[src/rtl/xadc_multi_monitor.sv]
// Multi-channel XADC threshold monitor: sweeps N_CH aux channels over DRP, keeps per-channel results and sticky flags.
// Optional build macro XADC_AVG_EN: four back-to-back reads per channel, RESULT = truncated average.
module xadc_multi_monitor #(
  parameter int         N_CH        = 4,
  parameter logic [6:0] BASE_ADDR   = 7'h12,
  parameter int         DATA_W      = 12,
  parameter int         TIMEOUT_CYC = 255,
  parameter int         ADDR_W      = 6
) (
  input  logic              clk,
  input  logic              rst,
  input  logic [ADDR_W-1:0] bus_addr,
  input  logic              bus_we,
  input  logic [31:0]       bus_wdata,
  output logic [31:0]       bus_rdata,
  output logic              drp_den,
  output logic [6:0]        drp_daddr,
  output logic              drp_dwe,
  input  logic [15:0]       drp_do,
  input  logic              drp_drdy,
  input  logic              eos_in,
  output logic              irq
);

  localparam int CH_W  = (N_CH > 1) ? $clog2(N_CH) : 1;
  localparam int TMR_W = $clog2(TIMEOUT_CYC + 1);

  typedef enum logic [2:0] {S_IDLE, S_REQ, S_WAIT, S_CMP, S_DONE} state_t;

  state_t            state;
  logic [CH_W-1:0]   ch;
  logic [TMR_W-1:0]  timer;
  logic              cont;
  logic              busy;
  logic              done;
  logic              timeout;
  logic [N_CH-1:0]   flags;
  logic [DATA_W-1:0] thr    [N_CH];
  logic [DATA_W-1:0] result [N_CH];

`ifdef XADC_AVG_EN
  logic [DATA_W+1:0] acc;
  logic [1:0]        rd_cnt;
  logic [DATA_W+1:0] acc_sum;
`endif

  logic              ctrl_wr;
  logic              flags_wr;
  logic              start_req;
  logic              last_ch;
  logic [DATA_W-1:0] sample;
  logic              unused_bits;

  assign ctrl_wr     = bus_we && (bus_addr == ADDR_W'(0));
  assign flags_wr    = bus_we && (bus_addr == ADDR_W'(1));
  assign start_req   = ctrl_wr && bus_wdata[0];
  assign last_ch     = (ch == CH_W'(N_CH - 1));
  assign sample      = drp_do[15 -: DATA_W];
  assign drp_dwe     = 1'b0;
  assign unused_bits = ^{bus_wdata, drp_do};

`ifdef XADC_AVG_EN
  assign acc_sum = acc + {2'b00, sample};
`endif

  always_ff @(posedge clk or negedge rst) begin
    if (!rst) begin
      state     <= S_IDLE;
      ch        <= '0;
      timer     <= '0;
      cont      <= 1'b0;
      busy      <= 1'b0;
      done      <= 1'b0;
      timeout   <= 1'b0;
      flags     <= '0;
      drp_den   <= 1'b0;
      drp_daddr <= BASE_ADDR;
      irq       <= 1'b0;
      // NOTE: THR/RESULT are flop arrays, not RAM; software expects defined values straight out of reset.
      for (int k = 0; k < N_CH; k++) begin
        thr[k]    <= '1;
        result[k] <= '0;
      end
`ifdef XADC_AVG_EN
      acc    <= '0;
      rd_cnt <= '0;
`endif
    end else begin
      drp_den <= 1'b0;
      irq     <= 1'b0;

      // NOTE: bus clears come first; a later nonblocking set of the same bit in this block wins, so set beats W1C.
      if (ctrl_wr) begin
        cont <= bus_wdata[1];
        if (bus_wdata[3]) done    <= 1'b0;
        if (bus_wdata[4]) timeout <= 1'b0;
      end
      if (flags_wr) flags <= flags & ~bus_wdata[N_CH-1:0];
      for (int k = 0; k < N_CH; k++) begin
        if (bus_we && (bus_addr == ADDR_W'(2 + k))) thr[k] <= bus_wdata[DATA_W-1:0];
      end

      case (state)
        S_IDLE: begin
          if (start_req || (cont && eos_in)) begin
            ch    <= '0;
            busy  <= 1'b1;
            state <= S_REQ;
          end
        end

        S_REQ: begin
          drp_den   <= 1'b1;
          drp_daddr <= BASE_ADDR + 7'(ch);
          timer     <= '0;
          state     <= S_WAIT;
        end

        S_WAIT: begin
          if (drp_drdy) begin
`ifdef XADC_AVG_EN
            if (rd_cnt == 2'd3) begin
              result[ch] <= acc_sum[DATA_W+1:2];
              rd_cnt     <= '0;
              state      <= S_CMP;
            end else begin
              acc    <= (rd_cnt == 2'd0) ? {2'b00, sample} : acc_sum;
              rd_cnt <= rd_cnt + 2'd1;
              state  <= S_REQ;
            end
`else
            result[ch] <= sample;
            state      <= S_CMP;
`endif
          end else if (timer == TMR_W'(TIMEOUT_CYC - 1)) begin
            // Abandon the channel: no compare, result keeps its previous value.
            timeout <= 1'b1;
`ifdef XADC_AVG_EN
            rd_cnt  <= '0;
`endif
            if (last_ch) begin
              state <= S_DONE;
            end else begin
              ch    <= ch + 1'b1;
              state <= S_REQ;
            end
          end else begin
            timer <= timer + 1'b1;
          end
        end

        S_CMP: begin
          if (result[ch] >= thr[ch]) flags[ch] <= 1'b1;
          if (last_ch) begin
            state <= S_DONE;
          end else begin
            ch    <= ch + 1'b1;
            state <= S_REQ;
          end
        end

        S_DONE: begin
          done  <= 1'b1;
          busy  <= 1'b0;
          irq   <= |flags;
          state <= S_IDLE;
        end

        default: state <= S_IDLE;
      endcase
    end
  end

  always_comb begin
    bus_rdata = '0;
    if (bus_addr == ADDR_W'(0)) begin
      bus_rdata[4:0] = {timeout, done, busy, cont, 1'b0};
    end else if (bus_addr == ADDR_W'(1)) begin
      bus_rdata[N_CH-1:0] = flags;
    end
    for (int k = 0; k < N_CH; k++) begin
      if (bus_addr == ADDR_W'(2 + k))        bus_rdata[DATA_W-1:0] = thr[k];
      if (bus_addr == ADDR_W'(2 + N_CH + k)) bus_rdata[DATA_W-1:0] = result[k];
    end
  end

endmodule

[config.mk]
export PLATFORM = ihp-sg13g2
export DESIGN_NAME = xadc_multi_monitor
export DESIGN_NICKNAME = d
export VERILOG_FILES = /design/src/rtl/xadc_multi_monitor.sv
export SDC_FILE = /design/constraint.sdc
export NUM_CORES = 1
export LEC_CHECK = 0
export BUFFER_PORTS_ARGS = -buffer_cell sg13g2_buf_2
export CORE_MARGIN = 20
export CORE_UTILIZATION = 42
export CTS_CLUSTER_DIAMETER = 60
export DETAILED_ROUTE_END_ITERATION = 12
export GPL_ROUTABILITY_DRIVEN = 0
export HOLD_SLACK_MARGIN = 0.06
export PLACE_DENSITY_LB_ADDON = 0.08
export SYNTH_ARGS = -nofsm -noshare
export SYNTH_HDL_FRONTEND = slang
export SYNTH_SLANG_ARGS = --single-unit
[constraint.sdc]
create_clock -name clk -period 3.1 [get_ports clk]
set_input_delay 0.155 -clock clk [delete_from_list [all_inputs] [get_ports clk]]
set_output_delay 0.155 -clock clk [all_outputs]
set_load 0.01 [all_outputs]
==> summary.txt, run 1 <==
STA
  • Tmin final: 2.075 ns
  • Max-slew headroom: 69.79%
  • Final setup TNS: 0 ns
  • Hold slack: 0.1063 ns
  • Worst-margin pin slew: 0.7576 ns
  • Clock Skews: 0.003941 ns
  • Fin crit share: 66.94%
  • Final setup viols: 0
  • RSZ-0062 raised after global routing: false
  • FMAX: 0.4819 GHz
  • Final Hold Fails: 0
  • Max-fanout violation count: 1
  • Fin. max-slew vios: 0

Route
  • Via-to-Cell Ratio: 6.472
  • Routed WL per cell: 33.35 um
  • Routed WL: 25520 um
  • Residual DRC count: 0
  • WL Metal2: 13130 um
  • Metal3 WL: 12100 um
  • Antenna viol nets, final: 0
  • Metal4 wire length: 279 um
  • Starting DRT DRC Count: 192
  • TritonRoute pass-1 iters: 4
  • Vias: 4951

Worst setup path
  • CP startpoint kind: primary input
  • Crit path to: bus_rdata[9]
  • R2r endpoint: flags[3]
  • CP peak stage delay: 0.60 ns
  • Crit path kind: primary input to primary output
  • Crit path max-delay cell type: nor4_1
  • R2R depth: 7
  • Crit path cell chain: buf_2 > buf_1 > inv_1 > nand2_1 > nor4_1 > buf_1 > a22oi_1 > o21ai_1 > nand2b_1 > buf_2
  • CP max FO: 8
  • R2R Setup Slk: 1.16 ns
  • CP Capture Type: primary output
  • Worst setup path start: bus_addr[1]
  • Required @ worst endpoint: 2.94 ns
  • Critical path arrival: 1.92 ns
  • Reg2reg start: ch[0]

Global route
  • GRT Total Usage: 7.861%
  • Metal2 Use GR: 18.40%
  • Initial antenna violation count: 0
  • Largest net degree at the start of global routing: 17
  • Gr busiest metal: Metal2
  • Metal4 Use GR: 0%
  • Metal3 Track Usage GR: 13.54%
  • First-pass GRT wire length: 39020 um
  • Gr ovfl total: 0
  • Vias in the first global route: 5443

Clocking
  • H-tree levels: 5
  • Worst-path clk slew: 0.02 ns
  • Root buffer cell: buf_8
  • Skew-Pair Late Insertion Delay: 0.37 ns
  • CTS buffer count: 49
  • CTS Buffer Depth: 3
  • Sink Count: 122
  • CTS tree: done

Placed design
  • Placed cell area: 12310 sq um
  • Buffers added on ports: 51
  • HPWL Detailed: 19460 um

Status
  • Violated checks: max-fanout violations
  • Outcome: finished, violations left

Logic synthesis
  • Mapped cell area: 12030 sq um
  • Mean area per synthesized cell: 19.43 sq um
  • Syn Inst Count: 619
  • Synth cell types: 37
  • Register area share after synthesis: 49.70%
  • Ys flop type: dfrbpq_1
  • Post-synthesis register bit count: 122
  • Synth warn: 1

Floorplanning
  • Ports: 101
  • N_taps: 0
  • Starting Density: 42.80%
  • Die Span X: 209.2 um
  • Die Y: 209.2 um
  • Die Area: 43780 sq um
  • Core Box Area: 28100 sq um
  • # rows: 44

Cells and area
  • Fin nets: 820
  • Synthesis-to-finish area growth: 18.56%
  • Ant. Diodes: 0
  • Final Cell Area: 14260 sq um
  • Fin util: 50.74%
  • Share of layout cells above drive strength 1: 15.16%
  • Most common cell after layout, fill and taps aside: dfrbpq_1
  • Most frequent cells in the layout: 122 x dfrbpq_1, 75 x o21ai_1, 73 x nand2_1

Job
  • Number of max-cap violations: 0

Pwr
  • P per Cell Area: 443.1 nW/um^2
  • Pleak: 966.2 nW
  • Total power: 6.319 mW
  • Max IR drop VDD: 3566 uV

Worst hold path
  • HP Start: drp_drdy
  • HP Class: primary input to flip-flop
## where the power goes
part           internal [mW]  switching, mW
logic                  0.692          0.529
registers               2.71          0.257
clock network           1.53          0.598
total                   4.93           1.38
## cells by family (layout without fill, tap and decap cells)
| kind of cell | count (synthesis) | after routing | share of synthesized area, % |
|---|---|---|---|
| muxes | 87 | 87 | 18.93 |
| buffers and inverters | 112 | 235 | 8.448 |
| and+or+nand+nor | 171 | 171 | 12.28 |
| AOI/OAI and AO/OA | 121 | 121 | 10.04 |
| other | 2 | 25 | 0.1207 |
| DFF | 122 | 122 | 49.70 |
| xor gates and xnor gates | 4 | 4 | 0.4828 |
## worst min path at each step
stage	cells past startpoint	slack, ns	to
floorplan	1	0.24	thr[0]
global placement	2	0.29	thr[3]
detailed placement	2	0.29	thr[4]
CTS	3	0.09	state[1]
global route	4	0.11	flags[1]
finish	3	0.11	state[1]
## metrics by stage
stage	std cells	setup slack (ns)
5_1_grt	765	0.8471
4_1_cts	765	1.035
3_5_place_dp	685	1.047
2_1_floorplan	642	1.823
6_report	765	1.025
3_3_place_gp	685	1.057
## cells in the mapped netlist (all sizes together), types with 4 or more instances
master    n  area [sq um]
a22oi    28         303.8
nand4     6         65.32
a221oi    8         116.1
dfrbpq  122          5977
mux2     52         943.5
nor2     29         217.7
nor3      9         117.9
inv      47         255.8
nor4      6         87.09
mux4     35          1334
or2      12         110.7
and2      7         65.32
xor2      4         58.06
nand2    73         529.8
o21ai    75         680.4
nand2b    9         87.09
buf      65         760.2
nand3    16         145.2
a21oi     7         68.95
## what timing repair did
action                                 in CTS  in global routing
setup endpoints to repair                   0                  0
hold buffers                               25                  0
setup buffers                               0                  0
endpoints found under the hold margin      99                  0
gates resized for setup                     0                  0
## layout make-up
type / count / area, sq um
clock buffers: 49 / 1504
flip-flops and latches: 122 / 5977
clock inverters: 6 / 32.66
repair buffers: 133 / 1288
multi-input cells: 383 / 5020
tie cells: 25 / 181.4
fillers: 1570 / 13840
inverters: 47 / 255.8
## layer usage
layer	vias up	share of wire, %
Metal5	-	0.039
Metal4	4	1.1
Metal3	58	47
Metal2	2335	51
Metal1	2554	-
## sequential cells by signal (all words and copies together), names as in the netlist, 2 cells and up
| name | flops |
|---|---|
| ch | 2 |
| drp_daddr | 3 |
| flags | 4 |
| result | 48 |
| state | 3 |
| thr | 48 |
| timer | 8 |
## worst max-delay path, delay by kind of cell
family / cells / cell delay, ns
buffers and inverters: 5 / 0.80
AOI/OAI and AO/OA: 2 / 0.17
and+or+nand+nor: 3 / 0.80
Power figures use the tool's default switching activity.
==> inputs of run 2 (changes only) <==
==> constraint.sdc (replaced) <==
create_clock -name clk -period 1.9 [get_ports clk]
set_input_delay 0.095 -clock clk [delete_from_list [all_inputs] [get_ports clk]]
set_output_delay 0.095 -clock clk [all_outputs]
set_load 0.01 [all_outputs]
==> run 2 against run 1 <==
Against the previous run:
- the run still ends with max-fanout violations unresolved
- core utilization rose by 0.47 points
- critical path depth is 3 lower
- non-clock buffer count rose by 15
- design area increased by 0.93%
- sequential power increased by 63%
- cell count grew 2.0%
- flip-flop and latch count did not move
- critical endpoint is now flags[0]
==> summary.txt, run 2 (same netlist as run 1, synthesis figures left out) <==
Floorplanning
  • Die Y: 209.2 um
  • N_taps: 0
  • # rows: 44
  • Ports: 101
  • Core Box Area: 28100 sq um
  • Starting Density: 42.80%
  • Die Area: 43780 sq um
  • Die Span X: 209.2 um

Cells and area
  • Most frequent cells in the layout: 122 x dfrbpq_1, 75 x o21ai_1, 73 x nand2_1
  • Filler cells: 1558
  • Most common cell after layout, fill and taps aside: dfrbpq_1
  • Seq. cell area: 5977 sq um
  • Multi-input gate area: 5020 sq um
  • Share of layout cells above drive strength 1: 16.15%
  • Ant. Diodes: 0
  • Top flop regs: result: 48 flops, thr: 48 flops, timer: 8 flops
  • Fin nets: 835
  • Synthesis-to-finish area growth: 19.66%

Clocking
  • CTS Buffer Depth: 3
  • Post-CTS Setup Inserts: 0
  • CTS tree: done
  • CTS buffer count: 49
  • CTS resizes: 0
  • Skew-Pair Late Insertion Delay: 0.37 ns
  • Worst-path clk slew: 0.02 ns
  • H-tree levels: 5
  • Root buffer cell: buf_8
  • Sink Count: 122

STA
  • Max-slew headroom: 84.05%
  • Clock Skews: 0.004370 ns
  • Fin. max-slew vios: 0
  • FMAX: 0.6075 GHz
  • Final setup viols: 0
  • Worst-margin pin slew: 0.3998 ns
  • Max-fanout violation count: 1
  • Tmin final: 1.646 ns
  • Hold slack: 0.09505 ns
  • Fin crit share: 86.63%
  • Final setup TNS: 0 ns
  • RSZ-0062 raised after global routing: false
  • Final Hold Fails: 0

Global route
  • Largest net degree at the start of global routing: 17
  • First-pass GRT wire length: 39110 um
  • Vias in the first global route: 5309
  • Gr ovfl total: 0
  • GRT Total Usage: 7.960%
  • Initial antenna violation count: 0

Route
  • WL Metal2: 13260 um
  • Routed WL per cell: 32.86 um
  • Residual DRC count: 0
  • TritonRoute pass-1 iters: 4
  • Routed WL: 25630 um
  • Via-to-Cell Ratio: 6.381
  • Antenna viol nets, final: 0
  • Metal4 wire length: 253 um
  • Vias: 4977
  • DR top layer: Metal4
  • Starting DRT DRC Count: 198
  • Metal3 WL: 12110 um

Placed design
  • Buffers added on ports: 51
  • HPWL Detailed: 19790 um

Job
  • Number of max-cap violations: 0

Worst setup path
  • CP peak stage delay: 0.38 ns
  • Crit path kind: flip-flop to flip-flop
  • R2R depth: 7
  • Critical path arrival: 1.88 ns
  • Buf/Inv on CP: 1
  • Crit path max-delay cell type: a221oi_1
  • R2r endpoint: flags[0]
  • CP Capture Type: flip-flop
  • CP max FO: 8
  • Required @ worst endpoint: 2.13 ns
  • Crit path cell chain: buf_2 > mux4_1 > and2_1 > a221oi_1 > a221oi_1 > nand2_1 > o21ai_1
  • CP startpoint kind: flip-flop
  • CP Depth: 7
  • R2R Setup Slk: 0.25 ns
  • Delay-heaviest family, CP: compound AO/OA/AOI/OAI gates
  • Cell mode on critical path: a221oi_1
  • Reg2reg start: ch[1]

Worst hold path
  • HP Class: primary input to flip-flop
  • HP Start: bus_we
  • Worst hold stages: 3
  • Sink of the worst hold path: thr[17]

Pwr
  • Max IR drop VDD: 6462 uV
  • Pleak: 959.2 nW
  • P per Cell Area: 719.8 nW/um^2

Status
  • Outcome: finished, violations left
  • Violated checks: max-fanout violations
-- run 2: cell types whose count changed in the layout (fill, tap and decap cells not counted), sizes merged --
| cell | previous run | this run |
|---|---|---|
| buf | 157 | 172 |
-- run 2: metal layers --
layer	track usage, %	up-vias
Metal4	0	0
Metal2	19.21	2340
Metal5	0	-
Metal1	-	2586
Metal3	13.26	51
-- run 2: how the worst max path moves through the flow --
stage | endpoint | from | slack [ns]
6_report | flags[0] | ch[1] | 0.25
5_1_grt | flags[0] | ch[1] | 0.13
4_1_cts | flags[0] | ch[1] | 0.25
3_5_place_dp | flags[0] | ch[1] | 0.25
3_3_place_gp | flags[1] | ch[1] | 0.28
2_1_floorplan | flags[1] | ch[0] | 0.72
-- run 2: layout make-up --
class,instances,area share (%)
multi-input combinational,383,34.88
timing repair buffer,148,9.871
tie,25,1.261
clock buffer,49,10.45
inverter,47,1.778
clock inverter,6,0.2269
sequential,122,41.53
-- run 2: stage by stage --
stage	util [%]	std cells	area, sq um	total power [mW]	worst slack [ns]
6_report	51.21	780	14390	10.36	0.2540
3_5_place_dp	44.29	700	12450	6.842	0.2498
2_1_floorplan	-	642	12190	6.447	0.7206
4_1_cts	51.21	780	14390	10.39	0.2467
5_1_grt	51.21	780	14390	10.79	0.1262
3_3_place_gp	44.29	700	12450	6.816	0.2789
-- run 2: report_power, final --
part / total (mW) / switching (mW) / internal, mW
registers: 4.84 / 0.422 / 4.42
clock network: 3.51 / 1.01 / 2.50
logic: 2.01 / 0.865 / 1.14
-- run 2: tightest hold or removal path: stages --
cell and delay, ns:
buf_2 0.09, nand3_1 0.15, o21ai_1 0.08
-- run 2: timing repair --
| action | 4_1_cts | 5_1_grt |
|---|---|---|
| endpoints found under the setup margin | 0 | 0 |
| hold buffers | 25 | 0 |
| endpoints found under the hold margin | 105 | 0 |
==> inputs of run 3 (changes only) <==
==> constraint.sdc (replaced) <==
create_clock -name clk -period 1.9 [get_ports clk]
set_input_delay 0.095 -clock clk [delete_from_list [all_inputs] [get_ports clk]]
set_output_delay 0.095 -clock clk [all_outputs]
set_load 0.1 [all_outputs]
==> run 3 against run 2 <==
Against the previous run:
- the run still ends with max-fanout violations unresolved
- largest power group unchanged
- non-clock buffer count stayed put
- cell count unchanged
- flip-flop and latch count unchanged
- global-route usage about the same
- sequential power hardly changed
- combinational power up 15%
- design area increased by 0.16%
==> summary.txt, run 3 (same netlist as run 1, synthesis figures left out) <==
Status
  • Outcome: finished, violations left
  • Violated checks: max-fanout violations

Pwr
  • Pleak: 960.9 nW
  • Switching part of the total power: 24.16%
  • Clk pwr share: 32.8%
  • Max IR drop VDD: 27440 uV
  • Sequential share of power: 45.4%
  • Total power: 10.65 mW
  • P_int: 8.076 mW
  • Logic pwr share: 21.7%
  • P per Cell Area: 738.8 nW/um^2
  • Psw: 2.573 mW

Route
  • TritonRoute pass-1 iters: 4
  • Routed WL per cell: 33.38 um
  • Antenna viol nets, final: 0
  • Residual DRC count: 0
  • Routed WL: 26040 um
  • Starting DRT DRC Count: 232
  • Vias: 5039
  • Via-to-Cell Ratio: 6.460

Cells and area
  • Fin nets: 835
  • Most common cell after layout, fill and taps aside: dfrbpq_1
  • Share of layout cells above drive strength 1: 15.77%
  • Most frequent cells in the layout: 122 x dfrbpq_1, 75 x o21ai_1, 73 x nand2_1
  • Final Cell Area: 14420 sq um
  • Synthesis-to-finish area growth: 19.85%
  • Fin util: 51.30%
  • Ant. Diodes: 0
  • Top flop regs: result: 48 flops, thr: 48 flops, timer: 8 flops

Worst hold path
  • Sink of the worst hold path: busy
  • HP Start: eos_in
  • HP Class: primary input to flip-flop
  • Worst hold stages: 4

Floorplanning
  • # rows: 44
  • Starting Density: 42.80%
  • Die Span X: 209.2 um
  • Ports: 101
  • Die Y: 209.2 um
  • Core Box Area: 28100 sq um
  • N_taps: 0
  • Die Area: 43780 sq um

Worst setup path
  • R2r endpoint: flags[3]
  • CP max FO: 8
  • R2R Setup Slk: 0.28 ns
  • R2R depth: 7
  • CP peak stage delay: 0.40 ns
  • Crit path kind: flip-flop to flip-flop
  • Crit path cell chain: buf_1 > mux4_1 > and2_1 > a221oi_1 > a221oi_1 > nand2_1 > o21ai_1
  • Reg2reg start: ch[0]
  • CP Capture Type: flip-flop
  • Buf/Inv on CP: 1
  • Critical path arrival: 1.86 ns
  • Required @ worst endpoint: 2.13 ns
  • CP startpoint kind: flip-flop
  • Crit path max-delay cell type: a221oi_1
  • Delay-heaviest family, CP: compound AO/OA/AOI/OAI gates
  • Cell mode on critical path: a221oi_1

STA
  • Tmin final: 1.624 ns
  • FMAX: 0.6158 GHz
  • Clock Skews: 0.005169 ns
  • Max-slew headroom: 83.06%
  • Final setup viols: 0
  • RSZ-0062 raised after global routing: false
  • Fin. max-slew vios: 0
  • Fin crit share: 85.47%
  • Final Hold Fails: 0
  • Max-fanout violation count: 1
  • Final setup TNS: 0 ns
  • Worst-margin pin slew: 0.4247 ns

Clocking
  • CTS Buffer Depth: 3
  • Worst-path clk slew: 0.03 ns
  • H-tree levels: 5
  • Skew-Pair Late Insertion Delay: 0.37 ns
  • Sink Count: 122
  • CTS buffer count: 49
  • CTS resizes: 0
  • Root buffer cell: buf_8
  • CTS tree: done

Global route
  • Vias in the first global route: 5411
  • Gr ovfl total: 0
  • First-pass GRT wire length: 39410 um
  • Initial antenna violation count: 0
  • GRT Total Usage: 7.929%
  • Largest net degree at the start of global routing: 17

Placed design
  • Buffers added on ports: 51
  • HPWL Detailed: 20230 um
  • Placed cell area: 12450 sq um

Job
  • Number of max-cap violations: 0
-- run 3: worst min-delay path, stage by stage --
cell     delay, ns
buf_2         0.06
and2_1        0.08
o21ai_1       0.13
a22oi_1       0.06
-- run 3: what timing repair did --
action | in CTS | in global routing
endpoints found under the hold margin | 106 | 0
hold buffers | 26 | 0
setup buffers | 0 | 0
-- run 3: per-stage QoR --
| stage | hold slack [ns] | worst slack (ns) | std cells |
|---|---|---|---|
| 3_5_place_dp | 0.2741 | 0.2903 | 699 |
| 3_3_place_gp | 0.2720 | 0.3316 | 699 |
| 6_report | 0.1084 | 0.2760 | 780 |
| 4_1_cts | 0.08000 | 0.2928 | 780 |
| 2_1_floorplan | 0.1764 | 0.1949 | 642 |
| 5_1_grt | 0.1142 | 0.1776 | 780 |
-- run 3: cell type report --
class                           instances  area [sq um]
Inverter                               47         255.8
Clock inverter                          6         32.66
Timing Repair Buffer                  148          1444
Clock buffer                           49          1504
Sequential cell                       122          5977
Multi-Input combinational cell        383          5020
Tie cell                               25         181.4
Fill cell                            1544         13690
-- run 3: worst max path at each step --
stage	cells past startpoint	end	from	slack, ns
6_report	7	flags[3]	ch[0]	0.28
5_1_grt	7	flags[2]	ch[0]	0.18
4_1_cts	7	flags[0]	ch[0]	0.29
3_5_place_dp	7	flags[0]	ch[0]	0.29
3_3_place_gp	7	flags[0]	ch[0]	0.33
2_1_floorplan	5	bus_rdata[1]	bus_addr[1]	0.19
-- run 3: power groups by stage --
stage	clock (mW)	sequential [mW]	combinational (mW)
final	3.50	4.84	2.31
after global placement	0	4.85	2.25
after floorplan	0	4.75	1.97
after detailed placement	0	4.87	2.27
after CTS	3.53	4.84	2.31
after global routing	3.67	4.91	2.47
-- run 3: per-layer routing --
| metal | vias up | routed length, um | global-route usage, % |
|---|---|---|---|
| Metal5 | - | 7 | 0 |
| Metal4 | 2 | 339 | 0 |
| Metal3 | 61 | 12190 | 13.28 |
| Metal2 | 2375 | 13500 | 19.05 |
| Metal1 | 2601 | - | - |
